This design was run with a modified .lib file in place of the original IHP SG13G2 PDK's. Gate delays, capacitances and power were changed (see the excerpt below), so these are not the results of the original IHP SG13G2. The PDK's .lef, .gds and wire RC files are unchanged.

### src/rtl/tc_sequencer.sv
// tc_sequencer: issues NUM_TC testcases and tallies results; define TC_SEQ_TIMEOUT_EN to fail testcases stuck in WAIT
module tc_sequencer #(
  parameter int NUM_TC = 4,
  parameter int TIMEOUT_CYCLES = 1000
) (
  input  logic       clk,
  input  logic       rst_n,
  input  logic       start,
  output logic       tc_valid,
  input  logic       tc_ready,
  output logic [7:0] tc_id,
  input  logic       res_valid,
  input  logic       res_pass,
  output logic       busy,
  output logic       done,
  output logic [7:0] pass_cnt,
  output logic [7:0] fail_cnt,
  output logic [7:0] timeout_cnt,
  output logic       all_pass
);
  typedef enum logic [2:0] {S_IDLE, S_ISSUE, S_WAIT, S_NEXT, S_DONE} state_t;
  state_t r_state, w_next;
  logic [7:0] r_tc_id, r_pass, r_fail;
  logic w_clear, w_res, w_tout, w_last, w_expire;
`ifdef TC_SEQ_TIMEOUT_EN
  localparam int W = $clog2(TIMEOUT_CYCLES + 1);
  logic [W-1:0] r_wcnt;
  logic [7:0] r_tout;
  // Counter sits at zero outside WAIT, so it restarts on every WAIT entry
  always_ff @(posedge clk or negedge rst_n)
    if (!rst_n) r_wcnt <= '0;
    else r_wcnt <= (r_state == S_WAIT) ? r_wcnt + W'(1) : '0;
  assign w_expire = r_wcnt == W'(TIMEOUT_CYCLES - 1);
  always_ff @(posedge clk or negedge rst_n)
    if (!rst_n) r_tout <= '0;
    else if (w_clear) r_tout <= '0;
    else if (w_tout) r_tout <= r_tout + 8'd1;
  assign timeout_cnt = r_tout;
`else
  assign w_expire = 1'b0;
  assign timeout_cnt = '0;
`endif
  assign w_last = r_tc_id == 8'(NUM_TC - 1);
  always_ff @(posedge clk or negedge rst_n)
    if (!rst_n) r_state <= S_IDLE;
    else r_state <= w_next;
  always_comb begin
    w_next = r_state;
    w_clear = 1'b0;
    w_res = 1'b0;
    w_tout = 1'b0;
    case (r_state)
      S_IDLE, S_DONE: begin
        w_clear = start;
        w_next = start ? S_ISSUE : r_state;
      end
      S_ISSUE: w_next = tc_ready ? S_WAIT : S_ISSUE;
      S_WAIT: begin
        w_res = res_valid;
        w_tout = !res_valid && w_expire;
        w_next = (res_valid || w_expire) ? S_NEXT : S_WAIT;
      end
      S_NEXT: w_next = w_last ? S_DONE : S_ISSUE;
      default: w_next = S_IDLE;
    endcase
  end
  always_ff @(posedge clk or negedge rst_n)
    if (!rst_n) begin
      r_tc_id <= '0;
      r_pass <= '0;
      r_fail <= '0;
    end else if (w_clear) begin
      r_tc_id <= '0;
      r_pass <= '0;
      r_fail <= '0;
    end else begin
      if (w_res && res_pass) r_pass <= r_pass + 8'd1;
      if ((w_res && !res_pass) || w_tout) r_fail <= r_fail + 8'd1;
      if (r_state == S_NEXT && !w_last) r_tc_id <= r_tc_id + 8'd1;
    end
  assign tc_valid = r_state == S_ISSUE;
  assign tc_id = r_tc_id;
  assign busy = r_state == S_ISSUE || r_state == S_WAIT || r_state == S_NEXT;
  assign done = r_state == S_DONE;
  assign pass_cnt = r_pass;
  assign fail_cnt = r_fail;
  assign all_pass = done && r_fail == 8'd0;
endmodule

### config.mk
export PLATFORM = ihp-sg13g2
export DESIGN_NAME = tc_sequencer
export DESIGN_NICKNAME = d
export VERILOG_FILES = /design/src/rtl/tc_sequencer.sv
export SDC_FILE = /design/constraint.sdc
export NUM_CORES = 1
export LEC_CHECK = 0
export BUFFER_PORTS_ARGS = -buffer_cell sg13g2_buf_2
export CAP_MARGIN = 0
export CORE_ASPECT_RATIO = 0.9
export CORE_UTILIZATION = 31
export DETAILED_ROUTE_END_ITERATION = 8
export HOLD_SLACK_MARGIN = 0.08
export LIB_FILES = /design/modified/sg13g2_stdcell_typ_1p20V_25C.lib
export SKIP_LAST_GASP = 1
export SLEW_MARGIN = 20
export SYNTH_ARGS = -nofsm -noshare
export SYNTH_HDL_FRONTEND = slang
export SYNTH_SLANG_ARGS = --single-unit
### constraint.sdc
create_clock -name clk -period 1.6 [get_ports clk]
set_input_delay 0 -clock clk [delete_from_list [all_inputs] [get_ports clk]]
set_output_delay 0 -clock clk [all_outputs]
set_load 0.03 [all_outputs]
### ihp-sg13g2_excerpts/config.mk
# From ihp-sg13g2/config.mk (excerpt)
# The design's config.mk overrides what is set with ?=.
export DONT_USE_CELLS += \
sg13g2_lgcp_1 \
sg13g2_sighold \
sg13g2_slgcp_1 \
sg13g2_dfrbp_2
export IO_PLACER_V ?= Metal2
export IO_PLACER_H ?= Metal3
export CORE_MARGIN ?= 17.5
export PLACE_DENSITY ?= 0.65
export MIN_ROUTING_LAYER    ?= Metal2
export MAX_ROUTING_LAYER    ?= Metal5
### ihp-sg13g2_excerpts/tech.lef
# From ihp-sg13g2/lef/sg13g2_tech.lef (excerpt)
LAYER Metal2
  TYPE ROUTING ;
  DIRECTION VERTICAL ;
  PITCH 0.48 ;
  WIDTH 0.20 ;
END Metal2
LAYER Metal3
  TYPE ROUTING ;
  DIRECTION HORIZONTAL ;
  PITCH 0.42 ;
  WIDTH 0.20 ;
END Metal3
LAYER Metal4
  TYPE ROUTING ;
  DIRECTION VERTICAL ;
  PITCH 0.48 ;
  WIDTH 0.20 ;
END Metal4
LAYER Metal5
  TYPE ROUTING ;
  DIRECTION HORIZONTAL ;
  PITCH 0.42 ;
  WIDTH 0.20 ;
END Metal5
# From ihp-sg13g2/lef/sg13g2_stdcell.lef (excerpt)
SITE CoreSite
  CLASS CORE ;
  SIZE 0.48 BY 3.78 ;
END CoreSite
### ihp-sg13g2_excerpts/setRC.tcl
# From ihp-sg13g2/setRC.tcl (excerpt)
# kohm/um and pF/um, for estimates until the routed wires are extracted.
set_layer_rc -layer Metal2 -resistance 2.53519E-03 -capacitance 1.69121E-04
set_layer_rc -layer Metal3 -resistance 1.54329E-03 -capacitance 1.82832E-04
set_layer_rc -layer Metal4 -resistance 6.31424E-04 -capacitance 1.66454E-04
set_layer_rc -layer Metal5 -resistance 6.84051E-04 -capacitance 8.57431E-05
set_wire_rc -signal -resistance 2.07259E-03 -capacitance 1.73072E-04
set_wire_rc -clock -resistance 2.48603E-03 -capacitance 1.44812E-04
### ihp-sg13g2_excerpts/modified/cells.lib
/* Modified .lib (not the original IHP SG13G2 values) */
/* Excerpt of the modified library that the flow read. Cells: for some kinds of gate, the type with
   the most total area after synthesis of the first run. Some cells of the worst setup path after
   synthesis of the first run are included. Some of that path's arcs have their delay table, with
   only the index points near the path's slews and loads. Where several tables fit an arc's edges,
   the slowest sets its delay; tables that set no delay on this path are left out. Further tables
   are examples, with their first few index points only. Other cells, attributes and tables are
   omitted. */
/* /design/modified/sg13g2_stdcell_typ_1p20V_25C.lib (modified) */
library (sg13g2_stdcell_typ_1p20V_25C) {
  delay_model : table_lookup;
  capacitive_load_unit (1,pf);
  leakage_power_unit : "1pW";
  time_unit : "1ns";
  voltage_unit : "1V";
  input_threshold_pct_fall : 50;
  input_threshold_pct_rise : 50;
  nom_voltage : 1.2;
  output_threshold_pct_fall : 50;
  output_threshold_pct_rise : 50;
  slew_lower_threshold_pct_fall : 20;
  slew_lower_threshold_pct_rise : 20;
  slew_upper_threshold_pct_fall : 80;
  slew_upper_threshold_pct_rise : 80;
  power_lut_template (POWER_7x7ds1) {
    variable_1 : input_transition_time;
    variable_2 : total_output_net_capacitance;
  }
  lu_table_template (TIMING_DELAY_7x7ds1) {
    variable_1 : input_net_transition;
    variable_2 : total_output_net_capacitance;
  }
  power_lut_template (passive_POWER_7x1ds1) {
    variable_1 : input_transition_time;
  }
  cell (sg13g2_a21oi_1) {
    area : 9.072;
    cell_leakage_power : 122.49;
    pin (Y) {
      direction : "output";
      function : "!((A1*A2)+B1)";
      timing () {
        related_pin : "A1";
        timing_sense : negative_unate;
        timing_type : combinational;
        cell_rise (TIMING_DELAY_7x7ds1) {
          index_1 ("0.0186, 0.0966");
          index_2 ("0.001, 0.0234, 0.039");
          values ( \
            "0.045972, 0.175129, 0.263361", \
            "0.0711948, 0.206939, 0.295587" \
          );
        }
      }
    }
    pin (A1) {
      direction : "input";
      capacitance : 0.00241114;
    }
    pin (A2) {
      direction : "input";
      capacitance : 0.00243959;
    }
    pin (B1) {
      direction : "input";
      capacitance : 0.00230263;
    }
  }
  cell (sg13g2_and2_1) {
    area : 9.072;
    cell_leakage_power : 88.0704;
    pin (X) {
      direction : "output";
      function : "(A*B)";
      timing () {
        related_pin : "A";
        timing_sense : positive_unate;
        timing_type : combinational;
        cell_rise (TIMING_DELAY_7x7ds1) {
          index_1 ("0.0186, 0.0966, 0.174");
          index_2 ("0.001, 0.0234");
          values ( \
            "0.0636456, 0.129679", \
            "0.0945477, 0.161515", \
            "0.114827, 0.182587" \
          );
        }
      }
    }
    pin (A) {
      direction : "input";
      capacitance : 0.00167809;
    }
    pin (B) {
      direction : "input";
      capacitance : 0.00167384;
    }
  }
  cell (sg13g2_buf_1) {
    area : 7.2576;
    cell_leakage_power : 97.079;
    pin (X) {
      direction : "output";
      function : "A";
      timing () {
        related_pin : "A";
        timing_sense : positive_unate;
        timing_type : combinational;
        cell_rise (TIMING_DELAY_7x7ds1) {
          index_1 ("0.0186, 0.0966, 0.174");
          index_2 ("0.001, 0.0234, 0.039");
          values ( \
            "0.0412517, 0.0957114, 0.13188", \
            "0.0688687, 0.123859, 0.160086", \
            "0.086144, 0.141747, 0.177905" \
          );
        }
      }
    }
    pin (A) {
      direction : "input";
      capacitance : 0.00205968;
    }
  }
  cell (sg13g2_dfrbpq_1) {
    area : 48.9888;
    cell_leakage_power : 301.204;
    pin (Q) {
      direction : "output";
      function : "IQ";
      timing () {
        related_pin : "CLK";
        timing_sense : non_unate;
        timing_type : rising_edge;
        cell_fall (TIMING_DELAY_7x7ds1) {
          index_1 ("0.0186, 0.0966, 0.174");
          index_2 ("0.039, 0.0648");
          values ( \
            "0.302226, 0.373065", \
            "0.349188, 0.419989", \
            "0.380456, 0.451235" \
          );
        }
      }
    }
    pin (CLK) {
      direction : "input";
      capacitance : 0.00246502;
      internal_power () {
        rise_power (passive_POWER_7x1ds1) {
          index_1 ("0.0186, 0.0966");
          values ( \
            "0.0154655, 0.0149247" \
          );
        }
      }
    }
    pin (D) {
      direction : "input";
      capacitance : 0.00126346;
    }
    pin (RESET_B) {
      direction : "input";
      capacitance : 0.00452713;
    }
    ff (IQ,IQN) {
      clear : "RESET_B'";
      clocked_on : "CLK";
      next_state : "D";
    }
  }
  cell (sg13g2_inv_1) {
    area : 5.4432;
    cell_leakage_power : 55.4428;
    pin (Y) {
      direction : "output";
      function : "!(A)";
      timing () {
        related_pin : "A";
        timing_sense : negative_unate;
        timing_type : combinational;
        cell_rise (TIMING_DELAY_7x7ds1) {
          index_1 ("0.0186, 0.0966");
          index_2 ("0.001, 0.0234, 0.039");
          values ( \
            "0.0273511, 0.112913, 0.170422", \
            "0.0529784, 0.169414, 0.229215" \
          );
        }
      }
    }
    pin (A) {
      direction : "input";
      capacitance : 0.00263805;
    }
  }
  cell (sg13g2_mux2_1) {
    area : 18.144;
    cell_leakage_power : 160.12;
    pin (X) {
      direction : "output";
      function : "(!S*A0)+(S*A1)";
      timing () {
        related_pin : "S";
        timing_sense : negative_unate;
        timing_type : combinational;
        when : "(A0 * !A1)";
        cell_fall (TIMING_DELAY_7x7ds1) {
          index_1 ("0.0186, 0.0966");
          index_2 ("0.001, 0.0234");
          values ( \
            "0.176031, 0.259949", \
            "0.21843, 0.302256" \
          );
        }
      }
    }
    pin (A0) {
      direction : "input";
      capacitance : 0.00191858;
    }
    pin (A1) {
      direction : "input";
      capacitance : 0.00199038;
    }
    pin (S) {
      direction : "input";
      capacitance : 0.00348471;
    }
  }
  cell (sg13g2_nand2_1) {
    area : 7.2576;
    cell_leakage_power : 77.1833;
    pin (Y) {
      direction : "output";
      function : "!(A*B)";
    }
    pin (A) {
      direction : "input";
      capacitance : 0.00187585;
    }
    pin (B) {
      direction : "input";
      capacitance : 0.00193578;
    }
  }
  cell (sg13g2_nand2b_1) {
    area : 9.072;
    pin (Y) {
      direction : "output";
      function : "!(!A_N*B)";
      timing () {
        related_pin : "A_N";
        timing_sense : positive_unate;
        timing_type : combinational;
        cell_rise (TIMING_DELAY_7x7ds1) {
          index_1 ("0.0186, 0.0966, 0.174, 0.3294");
          index_2 ("0.001, 0.0234");
          values ( \
            "0.0687587, 0.155183", \
            "0.112782, 0.19996", \
            "0.140547, 0.228522", \
            "0.179669, 0.270601" \
          );
        }
      }
    }
    pin (A_N) {
      direction : "input";
      capacitance : 0.00145742;
    }
    pin (B) {
      direction : "input";
      capacitance : 0.00196649;
    }
  }
  cell (sg13g2_nor2_1) {
    area : 7.2576;
    cell_leakage_power : 53.071;
    pin (Y) {
      direction : "output";
      function : "!(A+B)";
      internal_power () {
        related_pin : "B";
        rise_power (POWER_7x7ds1) {
          index_1 ("0.0186, 0.0966, 0.174");
          index_2 ("0.001, 0.0234, 0.039");
          values ( \
            "0.00266232, 0.00316028, 0.00316326", \
            "0.00256289, 0.00285839, 0.00290072", \
            "0.00274655, 0.00283202, 0.00285472" \
          );
        }
      }
    }
    pin (A) {
      direction : "input";
      capacitance : 0.00282783;
    }
    pin (B) {
      direction : "input";
      capacitance : 0.00271473;
    }
  }
  cell (sg13g2_nor4_2) {
    area : 21.7728;
    pin (Y) {
      direction : "output";
      function : "!(A+B+C+D)";
      timing () {
        related_pin : "D";
        timing_sense : negative_unate;
        timing_type : combinational;
        cell_rise (TIMING_DELAY_7x7ds1) {
          index_1 ("0.0186, 0.0966, 0.174");
          index_2 ("0.001, 0.0468");
          values ( \
            "0.0535487, 0.292326", \
            "0.074422, 0.314357", \
            "0.0897926, 0.337839" \
          );
        }
      }
    }
    pin (A) {
      direction : "input";
      capacitance : 0.00535576;
    }
    pin (B) {
      direction : "input";
      capacitance : 0.00531696;
    }
    pin (C) {
      direction : "input";
      capacitance : 0.00527502;
    }
    pin (D) {
      direction : "input";
      capacitance : 0.00514659;
    }
  }
  cell (sg13g2_o21ai_1) {
    area : 9.072;
    cell_leakage_power : 82.316;
    pin (Y) {
      direction : "output";
      function : "!((A1+A2)*B1)";
      timing () {
        related_pin : "A1";
        timing_sense : negative_unate;
        timing_type : combinational;
        cell_rise (TIMING_DELAY_7x7ds1) {
          index_1 ("0.0186, 0.0966");
          index_2 ("0.001, 0.0234");
          values ( \
            "0.0688467, 0.230336", \
            "0.0982087, 0.263713" \
          );
        }
      }
    }
    pin (A1) {
      direction : "input";
      capacitance : 0.00219151;
    }
    pin (A2) {
      direction : "input";
      capacitance : 0.00217139;
    }
    pin (B1) {
      direction : "input";
      capacitance : 0.00208626;
    }
  }
  cell (sg13g2_or3_1) {
    area : 12.7008;
    cell_leakage_power : 142.65;
    pin (X) {
      direction : "output";
      function : "(A+B+C)";
    }
    pin (A) {
      direction : "input";
      capacitance : 0.0018419;
    }
    pin (B) {
      direction : "input";
      capacitance : 0.00179462;
    }
    pin (C) {
      direction : "input";
      capacitance : 0.00170619;
    }
  }
  cell (sg13g2_or4_1) {
    area : 14.5152;
    pin (X) {
      direction : "output";
      function : "(A+B+C+D)";
      timing () {
        related_pin : "A";
        timing_sense : positive_unate;
        timing_type : combinational;
        cell_fall (TIMING_DELAY_7x7ds1) {
          index_1 ("0.0966, 0.174");
          index_2 ("0.001, 0.0234");
          values ( \
            "0.301764, 0.425228", \
            "0.328587, 0.452939" \
          );
        }
      }
    }
    pin (A) {
      direction : "input";
      capacitance : 0.00183737;
    }
    pin (B) {
      direction : "input";
      capacitance : 0.00177298;
    }
    pin (C) {
      direction : "input";
      capacitance : 0.00174972;
    }
    pin (D) {
      direction : "input";
      capacitance : 0.00169143;
    }
  }
  cell (sg13g2_tielo) {
    area : 7.2576;
    cell_leakage_power : 37.6012;
    pin (L_LO) {
      direction : "output";
      function : "0";
    }
  }
  cell (sg13g2_xnor2_1) {
    area : 14.5152;
    cell_leakage_power : 171.395;
    pin (Y) {
      direction : "output";
      function : "!(A^B)";
      timing () {
        related_pin : "A";
        timing_sense : non_unate;
        timing_type : combinational;
        cell_rise (TIMING_DELAY_7x7ds1) {
          index_1 ("0.0186, 0.0966, 0.174");
          index_2 ("0.001, 0.0234, 0.039");
          values ( \
            "0.0522203, 0.178958, 0.265293", \
            "0.0786603, 0.20984, 0.296524", \
            "0.0950853, 0.236512, 0.323945" \
          );
        }
      }
      internal_power () {
        related_pin : "B";
        rise_power (POWER_7x7ds1) {
          index_1 ("0.0186, 0.0966");
          index_2 ("0.001, 0.0234, 0.039");
          values ( \
            "0.00922741, 0.00918906, 0.00897971", \
            "0.00883627, 0.00901914, 0.0089747" \
          );
        }
      }
    }
    pin (A) {
      direction : "input";
      capacitance : 0.00444121;
    }
    pin (B) {
      direction : "input";
      capacitance : 0.00401976;
    }
  }
}
The following results are with the modified .lib, not the original.
# Use of the excerpt's cells after synthesis of the first run
# synth_cell_usage
cell,count,area_um2
dfrbpq_1,27,1322.7
nor2_1,25,181.4
xnor2_1,11,159.7
mux2_1,6,108.9
buf_1,12,87.1
nand2_1,12,87.1
o21ai_1,8,72.6
inv_1,13,70.8
a21oi_1,6,54.4
nand2b_1,5,45.4
and2_1,4,36.3
or3_1,2,25.4
nor4_2,1,21.8
or4_1,1,14.5
tielo,1,7.3
types not in the excerpt (14),40,431.8
total,174,2727.0

# Cell delays on the worst setup path before layout of the first run
# OpenSTA, ideal clock, no wires.
# synth_path_start
path_kind,reg-to-reg
launch_clk_at_ns,0.0000
# synth_arcs
cell,arc,edges,input_slew_ns,fanout,load_pF,cell_delay_ns,t_out_ns
dfrbpq_1,CLK -> Q,rise -> fall,0.0000,5,0.0407,0.2957,0.2957
or4_1,A -> X,fall -> fall,0.1613,1,0.0050,0.3462,0.6419
nor4_2,D -> Y,fall -> rise,0.0706,4,0.0087,0.1078,0.7498
nand2b_1,A_N -> Y,rise -> rise,0.1222,2,0.0061,0.1417,0.8915
mux2_1,S -> X,rise -> fall,0.0542,1,0.0013,0.1964,1.0879
# synth_path_end
t_arrival_ns,1.0879
t_required_ns,1.4450
setup_slack_ns,0.3571

The following results are with the modified .lib, not the original.
==> results of run 1 <==
## critical path: cells and delay by family, from the launching register on
family	cells	cell delay (ns)
DFF	1	0.26
and+or+nand+nor	3	0.64
muxes	1	0.21
## power by group through the flow
stage	clock (mW)	combinational, mW	sequential, mW
after floorplan	0	0.379	1.68
after global placement	0	0.632	1.61
after detailed placement	0	0.638	1.62
after CTS	0.291	0.646	1.60
after global routing	0.318	0.699	1.62
final	0.280	0.637	1.60
## Yosys cell counts, types with 3 or more instances
cell,number
nand2b_1,5
and2_1,4
o21ai_1,8
nor4_1,7
mux2_1,6
a21oi_1,6
nand4_1,6
nor2_1,25
dfrbpq_1,27
buf_1,12
xnor2_1,11
xor2_1,3
inv_1,13
nand3_1,3
nand2_1,12
nor3_1,8
## per-stage QoR
step	power (mW)	hold slack [ns]
6_report	2.519	0.1154
5_1_grt	2.635	0.1304
4_1_cts	2.539	0.1139
3_5_place_dp	2.255	0.2067
3_3_place_gp	2.246	0.2078
2_1_floorplan	2.057	0.1203
## how the worst max path moves through the flow
stage,cells past startpoint,slack [ns],start,end
CTS,4,0.34,tc_id[5],tc_id[0]
detailed placement,4,0.35,tc_id[5],tc_id[0]
floorplan,4,0.36,tc_id[5],tc_id[0]
finish,4,0.34,tc_id[5],tc_id[0]
global placement,4,0.35,tc_id[5],tc_id[0]
global route,5,0.25,r_state[1],tc_id[0]
## cell type report
cell class | instances | area, um^2
fillers | 566 | 5396
flip-flops and latches | 27 | 1323
multi-input cells | 118 | 1207
repair buffers | 46 | 422.8
clock buffers | 5 | 72.58
inverters | 13 | 70.76
tie cells | 8 | 58.06
clock inverters | 1 | 5.443
## registers in the layout, summed over array words and instances, names as in the netlist
| name | flops |
|---|---|
| tc_id | 8 |
| r_state | 3 |
| pass_cnt | 8 |
| fail_cnt | 8 |
## metal layers
layer | global-route usage [%] | vias to the layer above
Metal5 | 0 | -
Metal4 | 0 | 0
Metal3 | 7.268 | 10
Metal2 | 10.38 | 526
Metal1 | - | 672
## placed cells by master (no fill, tap or decap), types with 7 or more instances in the layout
cell type and n:
nand2_1 12, nor2_1 25, xnor2_1 11, buf_2 34
buf_1 9, tielo 8, nor4_1 7, o21ai_1 8
inv_1 14, nor3_1 8, dfrbpq_1 27
## logic make-up after synthesis
family,count (synthesis),synth area share [%]
AND/OR/NAND/NOR,82,27.28
buffers and inverters,28,6.986
flip-flops,27,48.50
AO/OA/AOI/OAI,16,5.521
XOR/XNOR,14,7.452
multiplexers,6,3.992
other,1,0.2661
## what timing repair did
item,in CTS,in global routing
gates resized for setup,0,0
hold buffers,3,0
hold endpoints to repair,7,0
==> results.txt, run 1 <==
Area share of the largest cell type after synthesis: 48.50%
Share of layout cells above drive strength 1: 19.27%
Total wire length: 5153 um
Critical Path RT: 1.61 ns
Clock power share: 11.1%
Critical path endpoint category: register
Root Driver: buf_4
Initial detailed-routing violation count: 75
End of the worst register-to-register path: tc_id[0]
Post-route cell area: 3159 um^2
Cell-internal power: 1.971 mW
CP Data Arrival Time: 1.27 ns
Max-fanout violation count: 0
DRT Metal2 WL: 2830 um
Hold crit path type: in -> reg
Worst setup margin: 0.3415 ns
Core Rows: 23
First-pass GRT wire length: 8042 um
Kind of critical path: reg -> reg
Max_cap viols: 0
Die width: 133.9 um
CTS Sinks: 27
Synth Flop Type: dfrbpq_1
R2R Path Start: tc_id[5]
Metal4 wire len: 18 um
Final Max Slew Viols: 0
Initial Util: 31.88%
Status: finished, final reports clean
Vias per cell: 5.541
Tightest Pin Transition: 0.2724 ns
WL Metal3: 2304 um
Clk Latency, worst-skew pair: 0.16 ns
NumNets Final: 225
Hold Crit Endpoint: fail_cnt[0]
Fmax achieved: 794.6 MHz
Average cell area after synthesis: 15.67 um^2
Worst relative slew slack: 89.14%
ANT nets after route: 0
Unrepaired setup endpoints after global routing: no
Slowest CP cell: or4_1
Post-synthesis sequential area ratio: 48.50%
Final hold vios: 0
Post CTS Setup Buffer Count: 0
Die Height: 124.0 um
Via Count: 1208
Synth area leaders: dfrbpq_1, nor2_1, xnor2_1
Gpl congestion: 0.4819
Die Area: 16600 um^2
Synth cell types: 29
Crit-path max cell delay: 0.33 ns
Synthesis-to-layout area growth: 15.83%
CTS Buffer Depth: 2
Grt ovf: 0
CTS Buf Count: 5
Residual DRC: 0
Tmin final: 1.258 ns
Htree depth: 2
Count of final setup violators: 0
Cells on worst reg2reg path: 4
Final Util: 36.92%
Tapcells: 0
WL per Instance: 23.64 um
Peak supply drop: 6.674 mV
Post-Place Setup Slack: 0.3466 ns
Yosys Warn Count: 1
Largest net degree at the start of global routing: 9
Tot GR Track Use: 4.333%
Dpl cells: 209
Leak Pwr: 228.6 nW
Syn Inst Count: 174
CTS tree: built
Yosys reg bits: 27
Min-delay src: res_pass
Antenna violations before repair: 0
Final setup TNS: 0 ns
Worst R2R Setup Slack: 0.34 ns
CP max FO: 5
Pwr dens: 797.4 nW/um^2
CTS clk-pin slew, worst paths: 0.04 ns
Hold Crit Depth: 4
Core area: 8555 um^2
Crit path cell chain: or4_1 > nor4_2 > nand2b_1 > mux2_1
Combinational Power Share: 25.3%
Vias in the first global route: 1253
N_diodes: 0
Reg power frac: 63.6%
DRT Pass-1 Iters: 4
Crit share post-route: 78.65%
Sw Share: 21.73%
DP Wirelength: 4119 um
Port buffer count: 33
Mapped Area: 2727 um^2
Sw Pwr: 547.4 uW
DR top layer: Metal4
Ports: 42
Worst setup SP type: register
Layout Cells excl Fill: 218
Leading area contributor after synthesis: dfrbpq_1
Placed cell areas: 3032 um^2
Clock skew: 0.005127 ns
Note: power is estimated with default switching activity, not from simulation.
==> run 2: changes to the inputs <==
==> constraint.sdc (replaced) <==
create_clock -name clk -period 1.24 [get_ports clk]
set_input_delay 0 -clock clk [delete_from_list [all_inputs] [get_ports clk]]
set_output_delay 0 -clock clk [all_outputs]
set_load 0.03 [all_outputs]
The following results are with the modified .lib, not the original.
==> results.txt, run 2 (synthesized netlist as in run 1, its figures left out) <==
Critical Path RT: 1.25 ns
Htree depth: 2
Final Power: 3.318 mW
Status: finished, final reports clean
Final hold slack: 0.1336 ns
Initial Util: 31.88%
Die Area: 16600 um^2
Metal4 wire len: 34 um
DRT Metal2 WL: 2752 um
Largest net degree at the start of global routing: 9
Tot GR Track Use: 4.620%
Via Count: 1237
N_diodes: 0
Fmax achieved: 868.6 MHz
Antenna violations before repair: 0
Vias in the first global route: 1338
Vias per cell: 5.309
Synthesis-to-layout area growth: 20.09%
Total wire length: 5235 um
Max-fanout violation count: 0
ANT nets after route: 0
CTS Buf Count: 5
Pwr dens: 1013 nW/um^2
Grt ovf: 0
Final Util: 38.28%
Port buffer count: 33
Ports: 42
Hold crit path type: in -> reg
Worst relative slew slack: 90.26%
Final setup TNS: 0 ns
Commonest cells after routing, fill and taps aside: buf_2, dfrbpq_1, nor2_1, buf_1, inv_1
CP Data Arrival Time: 1.17 ns
WL Metal3: 2448 um
Tmin final: 1.151 ns
Tightest Pin Transition: 0.2441 ns
DRT Pass-1 Iters: 4
Clk Latency, worst-skew pair: 0.16 ns
CTS Buffer Depth: 2
WL per Instance: 22.47 um
Final hold vios: 0
CTS clk-pin slew, worst paths: 0.04 ns
Root Driver: buf_4
Max_cap viols: 0
Clock skew: 0.003461 ns
Count of final setup violators: 0
Crit share post-route: 92.84%
CTS Sinks: 27
Peak supply drop: 5.227 mV
First-pass GRT wire length: 8553 um
Share of layout cells above drive strength 1: 18.45%
Tapcells: 0
CTS tree: built
NumNets Final: 238
Residual DRC: 0
Final Max Slew Viols: 0
Core area: 8555 um^2
DP Wirelength: 4247 um
Worst R2R Setup Slack: 0.09 ns
Most common cell after layout, fill and taps aside: buf_2
Leak Pwr: 224.7 nW
Core Rows: 23
Unrepaired setup endpoints after global routing: no
CP max FO: 5
Die Height: 124.0 um
Initial detailed-routing violation count: 63
Kind of critical path: reg -> reg
Worst setup SP type: register
Die width: 133.9 um
Critical path endpoint category: register
Gpl congestion: 0.4933
==> run 2: changes by cell type in the layout (fill, tap and decap cells not counted) <==
cell and change:
buf_1 +16, buf_2 -1, dfrbpq_1 -1, dfrbpq_2 +1, nor3_1 -1, nor3_2 +1
==> run 2: power breakdown <==
group,switching [mW],internal [mW]
Clock,0.178,0.212
Sequential,0.0871,1.96
Combinational,0.457,0.429
Total,0.722,2.60
==> run 2: metal layers <==
metal   part of all wire (%)  track usage, %  vias to the layer above
Metal1                     -               -                      701
Metal2                    53           10.80                      528
Metal3                    47           7.958                        8
Metal4                  0.65               0                        0
Metal5                     0               0                        -
==> run 2: area by class of cell <==
type | count | area (um^2)
Clock buffer | 7 | 87.09
Sequential cell | 27 | 1325
Timing Repair Buffer | 59 | 515.3
Clock inverter | 1 | 5.443
Inverter | 13 | 70.76
Multi-Input combinational cell | 118 | 1214
Fill cell | 564 | 5280
Tie cell | 8 | 58.06
==> run 2: repair_timing <==
item	4_1_cts	5_1_grt
setup endpoints to repair	0	1
endpoints found under the hold margin	7	0
setup buffers	0	0
hold buffers	3	0
gates resized for setup	0	1
==> run 2: worst paths after layout <==
path	start	end	cells after the start
worst min register to register	pass_cnt[7]	pass_cnt[7]	2
worst max-delay path	tc_id[5]	tc_id[0]	4
worst min-delay path	res_pass	fail_cnt[0]	4
max in group asynchronous	rst_n	pass_cnt[4]	3
min in group asynchronous	rst_n	fail_cnt[3]	2
worst max register to register	tc_id[5]	tc_id[0]	4
==> run 2: per-stage QoR <==
| stage | instance area, um^2 | std cells | worst slack (ns) |
|---|---|---|---|
| after floorplan | 2780 | 181 | 0.02105 |
| after global placement | 3126 | 222 | 0.1280 |
| after detailed placement | 3126 | 222 | 0.09387 |
| after CTS | 3268 | 233 | 0.09347 |
| after global routing | 3275 | 233 | 0.008684 |
| final | 3275 | 233 | 0.08873 |
==> run 2: worst max-delay path: stages (launching register included) <==
cell	delay (ns)
dfrbpq_2	0.25
or4_1	0.32
nor4_2	0.09
nand2b_1	0.14
mux2_1	0.20
